===== config.mk =====
export PLATFORM = asap7
export DESIGN_NAME = grid_mem_arbiter
export DESIGN_NICKNAME = d
export VERILOG_FILES = /design/src/rtl/vga_grid_pkg.sv /design/src/rtl/cell_addr_gen.sv /design/src/rtl/grid_mem_arbiter.sv
export SDC_FILE = /design/constraint.sdc
export NUM_CORES = 1
export LEC_CHECK = 0
export ABC_AREA = 1
export BUFFER_PORTS_ARGS = -buffer_cell BUFx2_ASAP7_75t_R
export CELL_PAD_IN_SITES_DETAIL_PLACEMENT = 0
export CELL_PAD_IN_SITES_GLOBAL_PLACEMENT = 2
export CORE_AREA = 2 2 14.6 14.8
export CORNER = BC
export CTS_CLUSTER_SIZE = 20
export DETAILED_ROUTE_END_ITERATION = 16
export DIE_AREA = 0 0 16.6 16.8
export PLACE_DENSITY_LB_ADDON = 0.2
export SYNTH_ARGS = -nofsm -noshare
export SYNTH_HDL_FRONTEND = slang
export SYNTH_SLANG_ARGS = --single-unit

===== constraint.sdc =====
# times in ps, capacitances in fF
create_clock -name clock -period 380 [get_ports clock]
set_input_delay 38 -clock clock [delete_from_list [all_inputs] [get_ports clock]]
set_output_delay 38 -clock clock [all_outputs]
set_load 10 [all_outputs]

===== src/rtl/vga_grid_pkg.sv =====
// Shared timing/grid constants, cell codes and arbiter state type for the
// snake-grid memory arbiter.
package vga_grid_pkg;

   localparam int DEF_HOR_FIELD = 800;
   localparam int DEF_HOR_TOTAL = 1042;
   localparam int DEF_VER_FIELD = 600;
   localparam int DEF_VER_TOTAL = 665;
   localparam int DEF_CELL_PX   = 20;
   localparam int DEF_GRID_COLS = 40;
   localparam int DEF_GRID_ROWS = 30;
   localparam int DEF_CELL_W    = 2;
   localparam int DEF_ADDR_W    = 11;
   localparam int COL_W         = 12;
   localparam int ROW_W         = 11;

   typedef enum logic [1:0] {
      EMPTY = 2'd0,
      SNAKE = 2'd1,
      FOOD  = 2'd2,
      WALL  = 2'd3
   } cell_code_e;

   typedef enum logic [1:0] {
      IDLE  = 2'd0,
      ISSUE = 2'd1,
      WAIT  = 2'd2,
      ACK   = 2'd3
   } arb_state_e;

endpackage


===== src/rtl/cell_addr_gen.sv =====
// Converts the raster position into a grid cell index using sub-pixel and
// cell counters, so no divider or multiplier is needed.
module cell_addr_gen
   import vga_grid_pkg::*;
#(
   parameter int CELL_PX   = DEF_CELL_PX,
   parameter int GRID_COLS = DEF_GRID_COLS,
   parameter int ADDR_W    = DEF_ADDR_W
) (
   input  logic              clock,
   input  logic              reset,
   input  logic [COL_W-1:0]  i_col,
   input  logic [ROW_W-1:0]  i_row,
   output logic [ADDR_W-1:0] o_cellAddr
);

   localparam int SUB_W = $clog2(CELL_PX);
   localparam logic [SUB_W-1:0] SUB_LAST = SUB_W'(CELL_PX - 1);

   logic [SUB_W-1:0]  r_colSub, w_colSub;
   logic [ADDR_W-1:0] r_colCell, w_colCell;
   logic [SUB_W-1:0]  r_rowSub, w_rowSub;
   logic [ADDR_W-1:0] r_rowBase, w_rowBase;

   // The row counters only move on the first pixel of a line; the registered
   // values always describe the previous cycle's position.
   always_comb begin
      w_colSub  = r_colSub + 1'b1;
      w_colCell = r_colCell;
      w_rowSub  = r_rowSub;
      w_rowBase = r_rowBase;
      if (i_col == '0) begin
         w_colSub  = '0;
         w_colCell = '0;
         if (i_row == '0) begin
            w_rowSub  = '0;
            w_rowBase = '0;
         end else if (r_rowSub == SUB_LAST) begin
            w_rowSub  = '0;
            w_rowBase = r_rowBase + ADDR_W'(GRID_COLS);
         end else begin
            w_rowSub  = r_rowSub + 1'b1;
         end
      end else if (r_colSub == SUB_LAST) begin
         w_colSub  = '0;
         w_colCell = r_colCell + 1'b1;
      end
   end

   always_ff @(posedge clock or negedge reset) begin
      if (!reset) begin
         r_colSub  <= '0;
         r_colCell <= '0;
         r_rowSub  <= '0;
         r_rowBase <= '0;
      end else begin
         r_colSub  <= w_colSub;
         r_colCell <= w_colCell;
         r_rowSub  <= w_rowSub;
         r_rowBase <= w_rowBase;
      end
   end

   assign o_cellAddr = w_rowBase + w_colCell;

endmodule


===== src/rtl/grid_mem_arbiter.sv =====
// Shares a single-port grid RAM between the pixel renderer (absolute priority
// inside the visible window) and game logic (served during blanking).
module grid_mem_arbiter
   import vga_grid_pkg::*;
#(
   parameter int HOR_FIELD = DEF_HOR_FIELD,
   parameter int HOR_TOTAL = DEF_HOR_TOTAL,
   parameter int VER_FIELD = DEF_VER_FIELD,
   parameter int VER_TOTAL = DEF_VER_TOTAL,
   parameter int CELL_PX   = DEF_CELL_PX,
   parameter int GRID_COLS = DEF_GRID_COLS,
   parameter int GRID_ROWS = DEF_GRID_ROWS,
   parameter int CELL_W    = DEF_CELL_W,
   parameter int ADDR_W    = DEF_ADDR_W
) (
   input  logic              clock,
   input  logic              reset,
   input  logic [COL_W-1:0]  display_col,
   input  logic [ROW_W-1:0]  display_row,
   input  logic              g_req,
   input  logic              g_we,
   input  logic [ADDR_W-1:0] g_addr,
   input  logic [CELL_W-1:0] g_wdata,
   output logic              g_ack,
   output logic [CELL_W-1:0] g_rdata,
   output logic [ADDR_W-1:0] mem_addr,
   output logic              mem_we,
   output logic [CELL_W-1:0] mem_wdata,
   input  logic [CELL_W-1:0] mem_rdata,
   output logic [CELL_W-1:0] cell_code,
   output logic              frame_tick
);

   arb_state_e        r_state;
   logic              r_gAck, r_memWe, r_frameTick, r_zeroRdata;
   logic              r_winD1, r_winD2;
   logic [CELL_W-1:0] r_gRdata, r_memWdata, r_cellCode;
   logic [ADDR_W-1:0] r_memAddr;
   logic [ADDR_W-1:0] w_dispAddr;
   logic              w_inWindow, w_free, w_grant, w_oobReq;

   cell_addr_gen #(
      .CELL_PX   (CELL_PX),
      .GRID_COLS (GRID_COLS),
      .ADDR_W    (ADDR_W)
   ) u_cellAddrGen (
      .clock      (clock),
      .reset      (reset),
      .i_col      (display_col),
      .i_row      (display_row),
      .o_cellAddr (w_dispAddr)
   );

   assign w_inWindow = (display_col < COL_W'(HOR_FIELD)) && (display_row < ROW_W'(VER_FIELD));
   // Column slack stops two short of the line end so a game access can never
   // still be on the bus when the next line's first display address is issued.
   assign w_free     = ((display_row >= ROW_W'(VER_FIELD)) && (display_row < ROW_W'(VER_TOTAL))) ||
                       ((display_col >= COL_W'(HOR_FIELD)) && (display_col <= COL_W'(HOR_TOTAL - 3)));
   assign w_grant    = (r_state == IDLE) && g_req && w_free;
   assign w_oobReq   = (g_addr >= ADDR_W'(GRID_COLS * GRID_ROWS));

   // The mem_* registers double as the latched game request during ISSUE;
   // r_zeroRdata remembers whether the ack must return 0.
   always_ff @(posedge clock or negedge reset) begin
      if (!reset) begin
         r_state     <= IDLE;
         r_gAck      <= 1'b0;
         r_gRdata    <= '0;
         r_memAddr   <= '0;
         r_memWe     <= 1'b0;
         r_memWdata  <= '0;
         r_cellCode  <= '0;
         r_frameTick <= 1'b0;
         r_zeroRdata <= 1'b0;
         r_winD1     <= 1'b0;
         r_winD2     <= 1'b0;
      end else begin
         r_frameTick <= (display_col == '0) && (display_row == ROW_W'(VER_FIELD));
         r_winD1     <= w_inWindow;
         r_winD2     <= r_winD1;
         r_cellCode  <= r_winD2 ? mem_rdata : '0;
         r_gAck      <= 1'b0;
         r_gRdata    <= '0;
         r_memWe     <= 1'b0;
         r_memWdata  <= '0;
         r_memAddr   <= w_inWindow ? w_dispAddr : '0;
         case (r_state)
            IDLE: begin
               if (w_grant) begin
                  r_memAddr   <= g_addr;
                  r_memWe     <= g_we && !w_oobReq;
                  r_memWdata  <= g_wdata;
                  r_zeroRdata <= g_we || w_oobReq;
                  r_state     <= ISSUE;
               end
            end
            ISSUE: r_state <= WAIT;
            WAIT: begin
               r_gAck   <= 1'b1;
               r_gRdata <= r_zeroRdata ? '0 : mem_rdata;
               r_state  <= ACK;
            end
            ACK:     r_state <= IDLE;
            default: r_state <= IDLE;
         endcase
      end
   end

   assign g_ack      = r_gAck;
   assign g_rdata    = r_gRdata;
   assign mem_addr   = r_memAddr;
   assign mem_we     = r_memWe;
   assign mem_wdata  = r_memWdata;
   assign cell_code  = r_cellCode;
   assign frame_tick = r_frameTick;

endmodule


===== asap7_excerpts/config.mk =====
# Excerpt of asap7/config.mk
# A value set with ?= is a default, which the design's own settings replace.
export DONT_USE_CELLS          = *x1p*_ASAP7* *xp*_ASAP7*
export DONT_USE_CELLS          += SDF* ICG*
export IO_PLACER_H             ?= M4
export IO_PLACER_V             ?= M5
export PLACE_DENSITY ?= 0.60
export MIN_ROUTING_LAYER       ?= M2
export MIN_CLK_ROUTING_LAYER   ?= M4
export MAX_ROUTING_LAYER       ?= M7

===== asap7_excerpts/tech.lef =====
# Excerpt of asap7/lef/asap7_tech_1x_201209.lef
LAYER M2
  TYPE ROUTING ;
  DIRECTION HORIZONTAL ;
  WIDTH 0.018 ;
  PITCH 0.045 0.036 ;
END M2
LAYER M3
  TYPE ROUTING ;
  DIRECTION VERTICAL ;
  PITCH 0.036 ;
  WIDTH 0.018 ;
END M3
LAYER M4
  TYPE ROUTING ;
  DIRECTION HORIZONTAL ;
  PITCH 0.048 ;
  WIDTH 0.024 ;
END M4
LAYER M5
  TYPE ROUTING ;
  DIRECTION VERTICAL ;
  PITCH 0.048 ;
  WIDTH 0.024 ;
END M5
LAYER M6
  TYPE ROUTING ;
  DIRECTION HORIZONTAL ;
  PITCH 0.064 ;
  WIDTH 0.032 ;
END M6
LAYER M7
  TYPE ROUTING ;
  DIRECTION VERTICAL ;
  PITCH 0.064 ;
  WIDTH 0.032 ;
  TYPE ROUTING ;
  DIRECTION VERTICAL ;
END M7
# Excerpt of asap7/lef/asap7sc7p5t_28_R_1x_220121a.lef
SITE asap7sc7p5t
  CLASS CORE ;
  SIZE 0.054 BY 0.270 ;
END asap7sc7p5t

===== asap7_excerpts/setRC.tcl =====
# Excerpt of asap7/setRC.tcl
# kohm/um and fF/um, for estimates until the routed wires are extracted.
set_layer_rc -layer M2 -resistance 4.62311E-02 -capacitance 1.84542E-01
set_layer_rc -layer M3 -resistance 3.63251E-02 -capacitance 1.53955E-01
set_layer_rc -layer M4 -resistance 2.03083E-02 -capacitance 1.89434E-01
set_layer_rc -layer M5 -resistance 1.93005E-02 -capacitance 1.71593E-01
set_layer_rc -layer M6 -resistance 1.18619E-02 -capacitance 1.76146E-01
set_layer_rc -layer M7 -resistance 1.25311E-02 -capacitance 1.47030E-01
set_wire_rc -signal -resistance 3.23151E-02 -capacitance 1.73323E-01
set_wire_rc -clock -resistance 5.13971E-02 -capacitance 1.44549E-01

===== asap7_excerpts/cells.lib =====
/* Excerpt of the cell library that the flow read, with its values unchanged. Cells: for some kinds
   of gate, the type with the most instances after synthesis (run 1). It also covers part of the
   worst setup path after layout (run 1). Some of that path's arcs have their delay table, in full.
   Where several tables fit an arc's edges, the slowest sets its delay; tables that set no delay on
   this path are left out. Further tables are examples, with their first few index points only.
   Units and nominal conditions, the same in each file, are given once. Other cells, attributes and
   tables are omitted. */
/* asap7/lib/NLDM/asap7sc7p5t_AO_RVT_FF_nldm_211120.lib.gz */
library (asap7sc7p5t_AO_RVT_FF_nldm_211120) {
  delay_model : table_lookup;
  capacitive_load_unit (1,ff);
  leakage_power_unit : "1pW";
  time_unit : "1ps";
  voltage_unit : "1V";
  nom_temperature : 0;
  nom_voltage : 0.77;
  operating_conditions (PVT_0P77V_0C) {
    process : 1;
    temperature : 0;
    voltage : 0.77;
  }
  lu_table_template (delay_template_7x7_x1) {
    variable_1 : input_net_transition;
    variable_2 : total_output_net_capacitance;
  }
  cell (AOI21x1_ASAP7_75t_R) {
    area : 0.11664;
    pin (Y) {
      direction : output;
      function : "(!A1 * !B) + (!A2 * !B)";
      timing () {
        related_pin : "B";
        timing_sense : negative_unate;
        timing_type : combinational;
        when : "(A1 * !A2)";
        cell_fall (delay_template_7x7_x1) {
          index_1 ("5, 10, 20, 40, 80, 160, 320");
          index_2 ("0.36, 0.72, 1.44, 2.88, 5.76, 11.52, 23.04");
          values ( \
            "4.49521, 5.20291, 6.55455, 9.24786, 14.3432, 24.3733, 44.3596", \
            "5.55736, 6.48864, 8.12205, 10.7903, 15.9704, 26.0171, 45.893", \
            "6.92996, 8.177, 10.2935, 13.6661, 19.081, 29.1646, 49.1058", \
            "8.7669, 10.3678, 13.1575, 17.6704, 24.6527, 35.6503, 55.5246", \
            "11.2195, 13.2521, 16.8531, 22.5878, 32.0359, 46.455, 68.7293", \
            "14.1036, 16.7391, 21.3972, 29.1406, 41.4509, 60.7632, 90.0763", \
            "16.8282, 20.3894, 26.6167, 36.9627, 53.321, 79.154, 118.192" \
          );
        }
      }
    }
    pin (A1) {
      direction : input;
      capacitance : 1.23979;
    }
    pin (A2) {
      direction : input;
      capacitance : 1.08977;
    }
    pin (B) {
      direction : input;
      capacitance : 1.24162;
    }
  }
}
/* asap7/lib/NLDM/asap7sc7p5t_INVBUF_RVT_FF_nldm_220122.lib.gz */
library (asap7sc7p5t_INVBUF_RVT_FF_nldm_211120) {
  cell (INVx1_ASAP7_75t_R) {
    area : 0.04374;
    leakage_power () {
      value : 32.6162;
    }
    pin (Y) {
      direction : output;
      function : "!A";
    }
    pin (A) {
      direction : input;
      capacitance : 0.683716;
    }
  }
}
/* asap7/lib/NLDM/asap7sc7p5t_SIMPLE_RVT_FF_nldm_211120.lib.gz */
library (asap7sc7p5t_SIMPLE_RVT_FF_nldm_250407) {
  lu_table_template (delay_template_7x7) {
    variable_1 : input_net_transition;
    variable_2 : total_output_net_capacitance;
  }
  cell (NAND2x1_ASAP7_75t_R) {
    area : 0.08748;
    cell_leakage_power : 73.0228;
    leakage_power () {
      value : 73.0228;
    }
    pin (Y) {
      direction : output;
      function : "(!A) + (!B)";
    }
    pin (A) {
      direction : input;
      capacitance : 1.07898;
    }
    pin (B) {
      direction : input;
      capacitance : 1.08055;
    }
  }
  cell (NOR2x1_ASAP7_75t_R) {
    area : 0.08748;
    cell_leakage_power : 45.8729;
    leakage_power () {
      value : 45.8729;
    }
    pin (Y) {
      direction : output;
      function : "(!A * !B)";
      timing () {
        related_pin : "A";
        timing_sense : negative_unate;
        timing_type : combinational;
        cell_fall (delay_template_7x7) {
          index_1 ("5, 10, 20, 40, 80, 160, 320");
          index_2 ("0.72, 1.44, 2.88, 5.76, 11.52, 23.04, 46.08");
          values ( \
            "6.96654, 8.75091, 12.1944, 18.948, 32.341, 59.0431, 112.399", \
            "8.47459, 10.2766, 13.7406, 20.5226, 33.9263, 60.629, 113.963", \
            "10.7685, 13.0528, 16.8839, 23.7075, 37.1277, 63.8568, 117.242", \
            "13.8616, 16.8677, 21.8466, 29.9675, 43.6113, 70.3589, 123.718", \
            "18.0619, 21.9238, 28.4973, 39.1519, 55.9191, 83.3349, 136.721", \
            "23.8376, 28.8276, 37.3514, 51.4132, 73.4674, 107.691, 162.808", \
            "31.9482, 38.4618, 49.5851, 67.7862, 96.8577, 141.957, 211.3" \
          );
        }
      }
    }
    pin (A) {
      direction : input;
      capacitance : 1.08944;
    }
    pin (B) {
      direction : input;
      capacitance : 1.10419;
    }
  }
  cell (XOR2x1_ASAP7_75t_R) {
    area : 0.17496;
    pin (Y) {
      direction : output;
      function : "(A * !B) + (!A * B)";
      timing () {
        related_pin : "A";
        timing_sense : positive_unate;
        timing_type : combinational;
        when : "!B";
        cell_fall (delay_template_7x7) {
          index_1 ("5, 10, 20, 40, 80, 160, 320");
          index_2 ("0.72, 1.44, 2.88, 5.76, 11.52, 23.04, 46.08");
          values ( \
            "16.1267, 17.5596, 19.9396, 23.9679, 31.1231, 44.6831, 71.4163", \
            "17.2522, 18.6806, 21.0694, 25.1057, 32.2795, 45.8402, 72.5861", \
            "19.4802, 20.9008, 23.2876, 27.3363, 34.5146, 48.0771, 74.8143", \
            "22.9489, 24.433, 26.9139, 31.0648, 38.3392, 51.9429, 78.6809", \
            "28.2014, 29.7965, 32.4246, 36.6977, 44.0674, 57.7378, 84.5439", \
            "36.2951, 37.966, 40.7512, 45.2843, 52.8795, 66.7042, 93.5257", \
            "48.7997, 50.6698, 53.7476, 58.6312, 66.5726, 80.6784, 107.528" \
          );
        }
      }
    }
    pin (A) {
      direction : input;
      capacitance : 1.70045;
    }
    pin (B) {
      direction : input;
      capacitance : 1.69692;
    }
  }
}
/* asap7/lib/NLDM/asap7sc7p5t_SEQ_RVT_FF_nldm_220123.lib */
library (asap7sc7p5t_SEQ_RVT_FF_nldm_220123) {
  power_lut_template (passive_power_template_7x1) {
    variable_1 : input_transition_time;
  }
  cell (DFFASRHQNx1_ASAP7_75t_R) {
    area : 0.37908;
    leakage_power () {
      value : 190.671;
    }
    pin (QN) {
      direction : output;
      function : "IQN";
    }
    pin (CLK) {
      direction : input;
      capacitance : 0.503152;
      internal_power () {
        when : "(!D * !RESETN * !SETN * !QN)";
        rise_power (passive_power_template_7x1) {
          index_1 ("5, 10");
          values ( \
            "0.3345, 0.32966" \
          );
        }
      }
    }
    pin (D) {
      direction : input;
      capacitance : 0.623429;
    }
    pin (RESETN) {
      direction : input;
      capacitance : 0.802909;
    }
    pin (SETN) {
      direction : input;
      capacitance : 1.16446;
    }
    ff (IQN,IQNN) {
      clear : "!SETN";
      clocked_on : "CLK";
      next_state : "!D";
      preset : "!RESETN";
    }
  }
}

Yosys cells after proc, flatten, opt, wreduce, memory -nomap -nowiden
Cells that the tools add are included.
- add/sub/neg operators: 5
- magnitude comparators: 7
- equal/unequal tests: 7
- muxes and demuxes: 22
- reduce and logical (&&, ||, !) cells: 14
- operators with widths (kind ; count):
    11-bit 2-to-1 mux ; 8
    11-bit by 10-bit less-than comparator with 1-bit output (second input constant) ; 2
    5-bit 2-to-1 mux ; 4
    12-bit by 10-bit greater-or-equal comparator with 1-bit output (second input constant) ; 1
    12-bit by 11-bit <= comparator with 1-bit output (second input constant) ; 1
    12-bit zero test ; 1
    12-bit by 10-bit less-than comparator with 1-bit output (second input constant) ; 1
    2-bit 2-to-1 mux ; 6
    11-bit by 1-bit adder with 11-bit output (second input constant) ; 1
    11-bit adder ; 1
    11-bit by 6-bit adder with 11-bit output (second input constant) ; 1
    11-bit by 10-bit == test with 1-bit output (second input constant) ; 1
    11-bit by 10-bit greater-or-equal comparator with 1-bit output (second input constant) ; 1
    11-bit greater-or-equal comparator (second input constant) ; 1
    11-bit zero test ; 1
    5-bit by 1-bit adder with 5-bit output (second input constant) ; 2
    5-bit == test (second input constant) ; 2
    2-bit one-hot mux with 4 select lines ; 1
    1-bit logical AND ; 7
    2-bit == test (second input constant) ; 2
    1-bit 2-to-1 mux ; 3
    2-bit by 1-bit == test with 1-bit output (second input constant) ; 1
    2-bit zero test ; 1
    1-bit logical OR ; 2
    3 further kinds ; 3
- bits in registers: 57
- input bits: 42
- output and inout bits: 20
- word-level logic and storage cells: 70

Longest topological paths before layout
Gate-level depths: netlist (run 1).
- word-level depth: 8
- gate-level depth with buffers: 16
- gate-level depth less buffers: 16

Hierarchy
Synthesis (run 1) repeated with hierarchy kept, for this count alone.
- cell total of the unflattened synthesis: 507
- area, all modules: 64.998 um^2
- modules (own cells, without submodules) (module ; instances ; cells an instance ; area each (um^2) ; seq. area each (um^2)):
    cell_addr_gen ; 1 ; 355 ; 45.198 ; 12.131
    grid_mem_arbiter ; 1 ; 152 ; 19.800 ; 9.477

Worst setup path after synthesis (run 1)
No wires, ideal clock.
- path kind: input to register
- start point: input port display_col[5]
- end point: register r_memAddr[8] (netlist: mem_addr[8])
- setup time: 15.1 ps
- arrival: 277.3 ps
- required time: 364.9 ps
- setup slack: 87.6 ps
- stages on the path: 15
- path buffers: 1
- path through: INVx1 NAND2x2 NOR2x2 INVx2 NOR2x2 BUFx6f AO21x1 INVx1 FAx1 AOI21x1 OAI21x1 OAI21x1 AO21x2 XOR2x1 OAI21x1
- cells in the longest elaborated chain, start to end: 6
- elaborated cells between the ends (all ways): 14
- classes of those cells: 1 x add/sub; 3 x order compare; 5 x mux; 5 x reduce/logical
- RTL lines (what ; line ; source):
    start, declared ; grid_mem_arbiter.sv:18 ; input logic [COL_W-1:0] display_col,
    12-bit zero test * ; cell_addr_gen.sv:32 ; if (i_col == '0) begin
    11-bit 2-to-1 mux * ; cell_addr_gen.sv:32 ;
    net u_cellAddrGen.w_rowBase[1] ; cell_addr_gen.sv:23 ; logic [ADDR_W-1:0] r_rowBase, w_rowBase;
    11-bit adder * ; cell_addr_gen.sv:64 ; assign o_cellAddr = w_rowBase + w_colCell;
    11-bit 2-to-1 mux * ; grid_mem_arbiter.sv:86 ; r_memAddr <= w_inWindow ? w_dispAddr : '0;
    11-bit 2-to-1 mux ; grid_mem_arbiter.sv:89 ; if (w_grant) begin
    11-bit 2-to-1 mux * ; grid_mem_arbiter.sv:87 ; case (r_state)
    end signal, assigned ; grid_mem_arbiter.sv:86 ;
    end signal, assigned ; grid_mem_arbiter.sv:90 ; r_memAddr <= g_addr;
    end, declared ; grid_mem_arbiter.sv:38 ; logic [ADDR_W-1:0] r_memAddr;
The timed path passes the listed nets; every way through them passes the cells marked *.
A chain may end at the register's enable or synchronous reset.

Worst setup path in the final report (run 1)
- start point: register u_cellAddrGen.r_colSub[0]
- end point: register r_memAddr[8] (netlist: mem_addr[8])
- cells in the longest elaborated chain, start to end: 7
- RTL lines (what ; line ; source):
    start, declared ; cell_addr_gen.sv:20 ; logic [SUB_W-1:0] r_colSub, w_colSub;
    start signal, assigned ; cell_addr_gen.sv:57 ; r_colSub <= w_colSub;
    5-bit == test * ; cell_addr_gen.sv:44 ; end else if (r_colSub == SUB_LAST) begin
    11-bit 2-to-1 mux * ; cell_addr_gen.sv:44 ;
    11-bit 2-to-1 mux * ; cell_addr_gen.sv:32 ;
    11-bit adder * ; cell_addr_gen.sv:64 ;
    11-bit 2-to-1 mux * ; grid_mem_arbiter.sv:86 ;
    11-bit 2-to-1 mux ; grid_mem_arbiter.sv:89 ;
    11-bit 2-to-1 mux * ; grid_mem_arbiter.sv:87 ;
Every way passes the cells marked *; elsewhere a longest branch is shown, timed or not.

The excerpt's cells in the synthesized netlist (run 1)
- cells by type (library cell ; count ; area of all instances (um^2)):
    INVx1 ; 83 ; 3.630
    DFFASRHQNx1 ; 57 ; 21.608
    NOR2x1 ; 52 ; 4.549
    NAND2x1 ; 43 ; 3.762
    AOI21x1 ; 32 ; 3.732
    XOR2x1 ; 3 ; 0.525
    other types (34) ; 181 ; 22.366
    total ; 451 ; 60.172

Cell delays on the worst setup path of the routed design (run 1)
Extracted parasitics: loads include the wires, and delays are computed at the effective capacitance, not at the whole load.
- path kind: register to register
- clock arrival at the launching flip-flop: 46.1 ps
- arc by arc (library cell ; arc ; edges ; wire delay to the input (ps) ; slew at the input (ps) ; fanout ; load (fF) ; arc delay (ps)):
    DFFASRHQNx1 ; CLK to QN ; rise to fall ; 0.0 ; 15.1 ; 3 ; 4.13 ; 53.8
    NOR2x2 ; B to Y ; fall to rise ; 0.3 ; 34.3 ; 7 ; 7.84 ; 22.5
    NAND2x2 ; A to Y ; rise to fall ; 1.2 ; 33.1 ; 10 ; 16.06 ; 24.6
    INVx8 ; A to Y ; fall to rise ; 2.6 ; 45.0 ; 9 ; 12.91 ; 16.2
    NAND2x2 ; B to Y ; rise to fall ; 1.1 ; 22.3 ; 2 ; 3.98 ; 11.8
    NAND3x1 ; A to Y ; fall to rise ; 0.2 ; 15.8 ; 4 ; 4.53 ; 21.1
    NOR2x1 ; A to Y ; rise to fall ; 0.5 ; 41.9 ; 1 ; 1.69 ; 18.0
    FAx1 ; CI to CON ; fall to rise ; 0.1 ; 19.9 ; 3 ; 3.47 ; 32.5
    AOI21x1 ; B to Y ; rise to fall ; 0.2 ; 54.6 ; 1 ; 1.36 ; 14.1
    OAI21x1 ; A1 to Y ; fall to rise ; 0.1 ; 18.3 ; 2 ; 2.49 ; 16.2
    OAI21x1 ; A2 to Y ; rise to fall ; 0.3 ; 21.9 ; 3 ; 3.52 ; 14.7
    AO21x2 ; A1 to Y ; fall to fall ; 0.5 ; 22.0 ; 1 ; 1.83 ; 23.2
    XOR2x1 ; A to Y ; fall to fall ; 0.1 ; 9.3 ; 1 ; 1.21 ; 18.0
    OAI21x1 ; A2 to Y ; fall to rise ; 0.1 ; 11.8 ; 1 ; 0.74 ; 9.2
- arrival: 349.4 ps
- required time: 412.1 ps
- setup slack: 62.7 ps

==> impl_metrics.tcl, run 1 <==
set metrics [dict create \
    viasPerCell 5.861 \
    nNetsFinal 619 \
    cts_sinks 57 \
    finalSetupTns_ps 0 \
    cts_buffers 9 \
    vias 3933 \
    antenna_cells 0 \
    synth_area_um2 60.17 \
    die_y_um 16.80 \
    drc 0 \
    io_buffers 61 \
    grt_pass1_wl_mm 1.922 \
    critPathTopFamily "simple AND/OR/NAND/NOR gates" \
    cp_max_fo 10 \
    netlist_instances 451 \
    crit_buf_inv 1 \
    min_delay_path_depth 2 \
    fin_crit_ps 317.3 \
    cpMostUsedCell "OAI21x1" \
    track_usage 0.05342 \
    htreeDepth 3 \
    hold_end "mem_addr[3]" \
    worstSetupStartpoint "u_cellAddrGen.r_colSub[0]" \
    die_w_um 16.60 \
    path_clk_slew_ps 15 \
    avgRoutedWirePerCell_um 1.736 \
    r2r_start "u_cellAddrGen.r_colSub[0]" \
    placed_area_um2 68.74 \
    yosys.area.top_type_share 0.3591 \
    ys.warnings.count 1 \
    reg2reg_depth 13 \
    ios 62 \
    yosys-top-cells-area "DFFASRHQNx1 36%, NOR2x1 7.6%, OAI21x1 6.8%, NAND2x1 6.3%, AOI21x1 6.2%" \
    fin_crit_sh 0.8350 \
    first_iter_violations 44 \
    dp_hpwl_um 957.4 \
    root_buffer "BUFx4" \
    drive_gt1_frac 0.2781 \
    worstReg2RegEnd "mem_addr[8]" \
    hold_start "g_addr[3]" \
    combPwrFrac 0.435 \
    yosys.cell_types.count 40 \
    utilization 0.4545 \
    swShare 0.4147 \
    pwr-share-seq 0.330 \
    synth.avg_cell_area_um2 0.1334 \
    max-cap-violations 0 \
    final_cell_mix "83 x INVx1, 67 x BUFx2, 57 x DFFASRHQNx1, 57 x TIEHIx1, 52 x NOR2x1" \
    p_int_mw 0.4535 \
    ys_seq_area_frac 0.3591 \
    hold_class "in -> reg" \
    num_rows 46 \
    globalplace.congestion 0.5379 \
    synth_ff_type "DFFASRHQNx1" \
    ys_seq_elements 57 \
    grt_start_max_net_pins 58 \
    crit_path_start_kind "flop" \
    die_area_um2 278.9 \
    worst_path_max_delay_cell "DFFASRHQNx1" \
    worst_slew_pin_slew_ps 206.9 \
    syn2layout_area_growth_pct 17.52 \
    crit_type "reg -> reg" \
    cts_max_path_buffers 2 \
    slew_headroom 0.3534 \
    status "complete, no violations" \
    fmax_mhz 3152 \
    p_clk_frac 0.234 \
    drv_slew 0 \
    start_util 0.3867 \
    cts_tree "built" \
    ant_nets 0 \
    crit_chain "NOR2x2 > NAND2x2 > INVx8 > NAND2x2 > NAND3x1 > NOR2x1 > FAx1 > AOI21x1 > OAI21x1 > OAI21x1 > AO21x2 > XOR2x1 > OAI21x1" \
    clk_latency_ps 46 \
    required_ps 412 \
    power.switching_mw 0.3213 \
    slowest_delay_ps 54 \
    async_reset_ff_frac 1.000 \
    r2r_slack_ps 63 \
    vdd_drop_max_uv 2146 \
    dr.pass1.iters 4 \
    powerDensity_mw_per_mm2 10960 \
    leakagePower_nw 37.95 \
    grt_pass1_vias 3913 \
    core_um2 155.6 \
    final_common_cell "INVx1" \
    cp_data_arrival_time_ps 349 \
    hold_viol_final 0 \
    skew_ps 2.956 \
    grt_setup_unrepaired "false" \
    final_area_um2 70.71 \
    endpoint_kind "flop" \
    drt-total-wl_mm 1.165 \
    synth_top_cell_by_area "DFFASRHQNx1" \
    setup_viol 0 \
    overflow 0 \
]
==> worst max path at each step <==
| stage | slack, ps | cells after the start | end |
|---|---|---|---|
| 2_1_floorplan | 88 | 15 | mem_addr[8] |
| 3_3_place_gp | 67 | 14 | mem_addr[8] |
| 3_5_place_dp | 64 | 15 | mem_addr[10] |
| 4_1_cts | 63 | 13 | mem_addr[8] |
| 5_1_grt | 49 | 13 | mem_addr[8] |
| 6_report | 63 | 13 | mem_addr[8] |
==> worst register-to-register path, stage delays in order, from the launching register on <==
cell and delay, ps:
DFFASRHQNx1 54, NOR2x2 23, NAND2x2 26, INVx8 19, NAND2x2 13, NAND3x1 21, NOR2x1 18, FAx1 33
AOI21x1 14, OAI21x1 16, OAI21x1 15, AO21x2 24, XOR2x1 18, OAI21x1 9
==> kinds of logic (layout without fill, tap and decap cells) <==
family          count (synthesis)  count (layout)  share of synthesized area
compound gates                 94              94                     0.1825
xor+xnor                       22              22                    0.05961
fa+ha+maj                       2               2                   0.005573
buf+inv                       100             172                    0.08893
flops                          57              57                     0.3591
other cells                     1              57                  0.0007269
simple gates                  175             175                     0.3036
==> synth_stat cells (2+ instances only) <==
| cell type | number |
|---|---|
| NAND2x1 | 43 |
| NOR3x1 | 4 |
| OAI22x1 | 2 |
| OR5x1 | 3 |
| XOR2x1 | 3 |
| NAND2x2 | 15 |
| OAI21x1 | 35 |
| AO21x1 | 7 |
| NOR2x1 | 52 |
| AND3x1 | 16 |
| XOR2x2 | 11 |
| INVx2 | 4 |
| AND2x2 | 15 |
| DFFASRHQNx1 | 57 |
| NOR2x2 | 12 |
| OA21x2 | 6 |
| AND5x1 | 2 |
| XNOR2x2 | 7 |
| NAND3x1 | 10 |
| BUFx2 | 3 |
| AOI21x1 | 32 |
| INVx1 | 83 |
| AO22x1 | 6 |
| AO32x1 | 2 |
| BUFx6f | 6 |
==> layout make-up <==
| type | instances | area (um2) |
|---|---|---|
| tie | 57 | 2.493 |
| timing repair buffer | 68 | 4.986 |
| sequential | 57 | 21.61 |
| multi-input combinational | 293 | 33.17 |
| inverter | 90 | 4.170 |
| clock buffer | 12 | 1.458 |
| tap | 92 | 2.683 |
| clock inverter | 2 | 0.1458 |
| fill | 831 | 84.88 |
==> through the flow <==
step	cells	total power, mW	setup WS (ps)	hold slack [ps]
floorplan	507	0.5582	87.56	21.10
global placement	652	0.5985	67.27	30.89
detailed placement	652	0.5995	64.01	31.41
CTS	668	0.7812	63.34	0.1594
global route	671	0.8067	49.32	0.8505
finish	671	0.7749	62.72	3.828
==> registers in the layout, indices dropped and copies added (netlist names) <==
register	flops
mem_addr	11
u_cellAddrGen.r_colCell	11
u_cellAddrGen.r_rowBase	11
u_cellAddrGen.r_colSub	5
u_cellAddrGen.r_rowSub	5
cell_code	2
g_rdata	2
mem_wdata	2
r_state	2
frame_tick	1
g_ack	1
mem_we	1
r_winD1	1
r_winD2	1
r_zeroRdata	1
==> metal layers <==
layer	global-route usage	share of wire	routed length, um	vias up
M6	0	0	0	0
M1	-	-	-	1595
M2	0.1098	0.39	460	2159
M4	0.02275	0.066	77	51
M3	0.1091	0.49	574	128
M7	0	0	0	-
M5	0.01810	0.045	53	0
==> timing repair <==
item,4_1_cts,5_1_grt
hold buffers,2,3
gates resized for setup,0,0
hold endpoints to repair,2,4
setup buffers,0,0
==> power by group through the flow <==
stage               registers (mW)  logic [mW]  clock network (mW)
floorplan                    0.247       0.311                   0
global placement             0.260       0.338                   0
detailed placement           0.261       0.338                   0
CTS                          0.257       0.340               0.185
global route                 0.259       0.354               0.193
finish                       0.256       0.337               0.182
Power figures use the tool's default switching activity.
==> inputs of run 2 (changes only) <==
Settings changed: CORE_AREA 2 2 14.6 14.8 to 2 2 15.3 15.5, DIE_AREA 0 0 16.6 16.8 to 0 0 17.3 17.5.
Clock period 380 ps to 260 ps, I/O delays scaled along.
==> run 2 against run 1 <==
  * The flow now finishes with violations (negative setup slack)
  * Combinational power up 96%
  * Critical path depth up 1
  * Flip-flop and latch count unchanged
  * Largest cell class unchanged
==> impl_metrics.tcl, run 2 (synthesis results as in run 1) <==
set metrics [dict create \
    num_rows 49 \
    worst_path_max_delay_cell "DFFASRHQNx1" \
    die_w_um 17.30 \
    dr.pass1.iters 3 \
    dp_hpwl_mm 1.048 \
    wl_m4_um 84 \
    power.switching_mw 0.5149 \
    worst_slack_ps -14.48 \
    required_ps 292 \
    p_clk_frac 0.244 \
    core_um2 175.0 \
    viasPerCell 5.511 \
    drt-m2-wl_um 473 \
    path_clk_slew_ps 15 \
    grt_pass1_vias 4298 \
    vdd_drop_max_uv 4966 \
    die_y_um 17.50 \
    cts_max_path_buffers 2 \
    htreeDepth 3 \
    status "finished, violations left" \
    slew_headroom 0.6293 \
    cpMostUsedCell "OAI21x1" \
    io_buffers 61 \
    utilization 0.4682 \
    nNetsFinal 730 \
    cts_tree "built" \
    worst_slew_pin_slew_ps 118.6 \
    drt-total-wl_mm 1.242 \
    drive_gt1_frac 0.4075 \
    first_iter_violations 46 \
    skew_ps 2.721 \
    grt_setup_unrepaired "true" \
    endpoint_kind "flop" \
    start_util 0.3438 \
    cts_sinks 57 \
    cp_data_arrival_time_ps 306 \
    final_cell_mix "88 x BUFx2, 79 x INVx1, 78 x BUFx3, 57 x DFFASRHQNx1, 57 x TIEHIx1" \
    drv_slew 0 \
    crit_type "reg -> reg" \
    clk_latency_ps 47 \
    fin_crit_ps 274.5 \
    drc 0 \
    crit_path_start_kind "flop" \
    p_int_mw 0.8280 \
    antenna_cells 0 \
    avgRoutedWirePerCell_um 1.572 \
    place_inst 739 \
    setup_viol 8 \
    hold_class "in -> reg" \
    globalplace.congestion 0.5440 \
    die_area_um2 302.8 \
    cp_max_fo 6 \
    final_area_um2 81.95 \
    placed_area_um2 76.85 \
    instances_no_fill 790 \
    route.m3.wl_um 626 \
    leakagePower_nw 51.21 \
    slowest_delay_ps 50 \
    hold_viol_final 0 \
    fmax_mhz 3643 \
    vias 4354 \
    pwr-share-seq 0.264 \
    track_usage 0.05215 \
    ios 62 \
    root_buffer "BUFx4" \
    swShare 0.3834 \
    ant_nets 0 \
    grt_pass1_wl_mm 2.018 \
    syn2layout_area_growth_pct 36.20 \
    fin_crit_sh 1.056 \
    failed_checks "negative setup slack" \
    max-cap-violations 0 \
    combPwrFrac 0.491 \
    route.top_layer_used "M5" \
    cts_buffers 9 \
    powerDensity_mw_per_mm2 16390 \
    grt_start_max_net_pins 36 \
    overflow 0 \
    final_common_cell "BUFx2" \
    crit_chain "NAND2x2 > NOR2x2 > NAND2x2 > BUFx3 > NOR2x1 > OAI21x1 > INVx3 > NAND2x2 > OAI21x1 > OAI21x1 > OAI21x1 > AO21x2 > XOR2x1 > OAI21x1" \
]
-- run 2: cell count changes in the layout (fill, tap and decap cells not counted), sizes merged --
cell,delta
BUF,+113
-- run 2: metal layers --
layer  vias up  GRT usage
M1        1817          -
M2        2331     0.1052
M3         155     0.1087
M4          51    0.02049
M5           0    0.01901
M6           0          0
M7           -          0
-- run 2: layout make-up --
| type | count | area (um2) |
|---|---|---|
| clock buffers | 14 | 1.968 |
| clock inverters | 2 | 0.1750 |
| fillers | 963 | 93.08 |
| inverters | 90 | 4.228 |
| multi-input cells | 293 | 33.49 |
| flip-flops and latches | 57 | 21.61 |
| well taps | 98 | 2.858 |
| tie cells | 57 | 2.493 |
| repair buffers | 179 | 15.13 |
-- run 2: through the flow --
stage               hold WS [ps]  power [mW]  TNS [ps]  setup slack, ps
floorplan                  9.097      0.8211    -111.9           -27.05
global placement           31.13      0.9822    -39.78           -10.40
detailed placement         31.69      0.9867    -53.84           -13.05
CTS                    0.0004302       1.327    -52.26           -12.00
global route               1.679       1.395    -147.5           -25.34
finish                     5.539       1.343    -65.19           -14.48
-- run 2: repair_timing --
| item | CTS | global route |
|---|---|---|
| pin swaps | 5 | 16 |
| endpoints found under the hold margin | 28 | 3 |
| gates resized for setup | 5 | 5 |
| setup buffers | 1 | 7 |
| hold buffers | 24 | 3 |
| setup endpoints to repair | 7 | 7 |
-- run 2: worst max-delay path, delay by kind of cell, from the launching register on --
kind            cells  cell delay [ps]
xor+xnor            1               18
flops               1               50
compound gates      6               87
buf+inv             2               31
simple gates        5               70
-- run 2: path summary, 6_finish.rpt --
kind                                              endpoint  slack [ps]  cells past startpoint                 startpoint
min in group asynchronous                       g_rdata[1]           9                      2                      reset
worst min-delay path                           mem_addr[3]           6                      3                  g_addr[3]
max in group asynchronous       u_cellAddrGen.r_rowBase[2]         183                      3                      reset
worst min register to register                     r_winD2          30                      1                    r_winD1
worst max register to register                 mem_addr[8]         -14                     14  u_cellAddrGen.r_colSub[2]
worst max-delay path                           mem_addr[8]         -14                     14  u_cellAddrGen.r_colSub[2]
-- run 2: power groups by stage --
stage / Sequential [mW] / Clock [mW] / Combinational (mW)
final: 0.355 / 0.328 / 0.660
after global routing: 0.358 / 0.348 / 0.688
after CTS: 0.356 / 0.336 / 0.636
after detailed placement: 0.363 / 0 / 0.624
after global placement: 0.361 / 0 / 0.621
after floorplan: 0.361 / 0 / 0.460
==> inputs of run 3 (changes only) <==
Settings changed: BUFFER_PORTS_ARGS -buffer_cell BUFx2_ASAP7_75t_R to default, CORE_AREA 2 2 15.3 15.5 to 2 2 14.1 14.3, DIE_AREA 0 0 17.3 17.5 to 0 0 16.1 16.3, DONT_BUFFER_PORTS from default to 1.
Clock period 260 ps to 270 ps, I/O delays scaled along.
==> run 3 against run 2 <==
  * The run still ends with negative setup slack unresolved
  * Core utilization rose by 5.7 points
  * Non-clock buffer count fell by 72
  * Hold slack got worse by 2.3 ps
  * Final area fell by 8.4%
  * Clock power fell by 27%
  * First-iteration DRC count rose by 54%
  * Register-to-register slack improved by 13 ps
  * Global-route usage rose by 0.52 points
  * Critical path type unchanged
  * Largest power group unchanged
  * Highest routed layer unchanged
==> impl_metrics.tcl, run 3 (synthesis results as in run 1) <==
set metrics [dict create \
    status "finished, violations left" \
    failed_checks "negative setup slack" \
    hold_class "in -> reg" \
    clk_latency_ps 47 \
    powerDensity_mw_per_mm2 15480 \
    skew_ps 2.923 \
    num_rows 44 \
    nFillCells 780 \
    dp_hpwl_um 979.4 \
    worst_slack_ps -1.906 \
    first_iter_violations 71 \
    start_util 0.4206 \
    io_buffers 0 \
    vdd_drop_max_uv 3673 \
    leakagePower_nw 44.74 \
    crit_type "reg -> reg" \
    fin_crit_ps 271.9 \
    crit_chain "NAND2x2 > NOR2x2 > NAND2x2 > INVx8 > BUFx6f > OAI21x1 > AOI21x1 > XOR2x1 > AOI21x1 > OAI21x1 > NAND2x2 > AOI21x1 > AND2x2 > OAI21x1" \
    cts_buffers 9 \
    drt-total-wl_mm 1.203 \
    core_um2 143.1 \
    root_buffer "BUFx4" \
    post-place-ws_ps -0.8478 \
    drive_gt1_frac 0.3419 \
    worst_slew_pin_slew_ps 191.3 \
    cts_max_path_buffers 2 \
    hold_viol_final 0 \
    place_inst 629 \
    die_y_um 16.30 \
    dr.pass1.iters 3 \
    required_ps 304 \
    overflow 0 \
    grt_pass1_vias 3995 \
    instances_no_fill 708 \
    endpoint_kind "flop" \
    globalplace.congestion 0.5585 \
    whs_ps 3.266 \
    viasPerCell 5.777 \
    max-cap-violations 0 \
    syn2layout_area_growth_pct 24.81 \
    worst_path_max_delay_cell "DFFASRHQNx1" \
    drv_slew 0 \
    ant_nets 0 \
    slowest_delay_ps 50 \
    fin_crit_sh 1.007 \
    setup_viol 3 \
    htreeDepth 3 \
    die_area_um2 262.4 \
    antenna_cells 0 \
    path_clk_slew_ps 17 \
    nNetsFinal 658 \
    final_common_cell "INVx1" \
    final_cell_mix "80 x INVx1, 57 x DFFASRHQNx1, 57 x TIEHIx1, 53 x BUFx3, 50 x NOR2x1" \
    drc 0 \
    grt_start_max_net_pins 58 \
    track_usage 0.05738 \
    slew_headroom 0.4022 \
    cp_data_arrival_time_ps 306 \
    die_w_um 16.10 \
    cp_max_fo 6 \
    cts_tree "built" \
    avgRoutedWirePerCell_um 1.699 \
    crit_path_start_kind "flop" \
    crit_buf_inv 2 \
    grt_setup_unrepaired "true" \
    grt_pass1_wl_mm 1.920 \
    cts_sinks 57 \
    critPathTopFamily "simple AND/OR/NAND/NOR gates" \
    vias 4090 \
    ios 62 \
    fmax_mhz 3678 \
]
==> run 3: cell count changes in the layout (fill, tap and decap cells not counted), sizes merged <==
cell / delta
INV: +5
BUF: -77
==> run 3: repair_timing <==
item / 4_1_cts / 5_1_grt
hold endpoints to repair: 78 / 1
setup endpoints to repair: 4 / 6
pin swaps: 12 / 14
setup buffers: 6 / 9
resized for setup: 3 / 5
hold buffers: 47 / 1
==> run 3: area by class of cell <==
class / instances / area (um2) / area share
repair buffers: 107 / 8.981 / 0.1196
tie cells: 57 / 2.493 / 0.03320
well taps: 88 / 2.566 / 0.03417
flip-flops and latches: 57 / 21.61 / 0.2877
clock buffers: 9 / 0.9185 / 0.01223
clock inverters: 7 / 0.6415 / 0.008542
inverters: 90 / 4.214 / 0.05611
multi-input cells: 293 / 33.68 / 0.4485
==> run 3: worst register-to-register path, delay by kind of cell, from the launching register on <==
family / cells / stage delay (ps)
simple gates: 5 / 81
xor+xnor: 1 / 26
flops: 1 / 50
compound gates: 6 / 75
buf+inv: 2 / 27
==> run 3: routing by layer <==
metal  GRT usage  wire, um  vias to the layer above
M1             -         -                     1672
M2        0.1150       451                     2218
M3        0.1165       586                      147
M4       0.02188        87                       53
M5       0.02668        77                        0
M6             0         0                        0
M7             0         0                        -
==> run 3: where the power goes <==
| group | total [mW] | leakage [nW] | internal [mW] | switching [mW] |
|---|---|---|---|---|
| combinational | 0.583 | 37.3 | 0.266 | 0.317 |
| clock | 0.240 | 1.17 | 0.0969 | 0.143 |
| sequential | 0.340 | 6.26 | 0.299 | 0.0404 |
==> run 3: final timing paths <==
check | start | endpoint | slack, ps | depth (start not counted)
setup / recovery | u_cellAddrGen.r_colSub[2] | mem_addr[9] | -2 | 14
hold / removal | g_addr[4] | mem_addr[4] | 3 | 3
setup reg to reg | u_cellAddrGen.r_colSub[2] | mem_addr[9] | -2 | 14
hold reg to reg | r_winD1 | r_winD2 | 32 | 1
max in group asynchronous | reset | u_cellAddrGen.r_colCell[7] | 215 | 1
min in group asynchronous | reset | u_cellAddrGen.r_rowSub[2] | 17 | 1
==> run 3: through the flow <==
stage | area [um2] | TNS (ps) | power, mW | util
after floorplan | 62.83 | -50.26 | 0.7905 | -
after global placement | 68.35 | 0 | 0.8831 | 0.4778
after detailed placement | 68.35 | -1.747 | 0.8868 | 0.4778
after CTS | 73.99 | -6.557 | 1.165 | 0.5172
after global routing | 75.10 | -43.69 | 1.208 | 0.5250
final | 75.10 | -3.301 | 1.162 | 0.5250
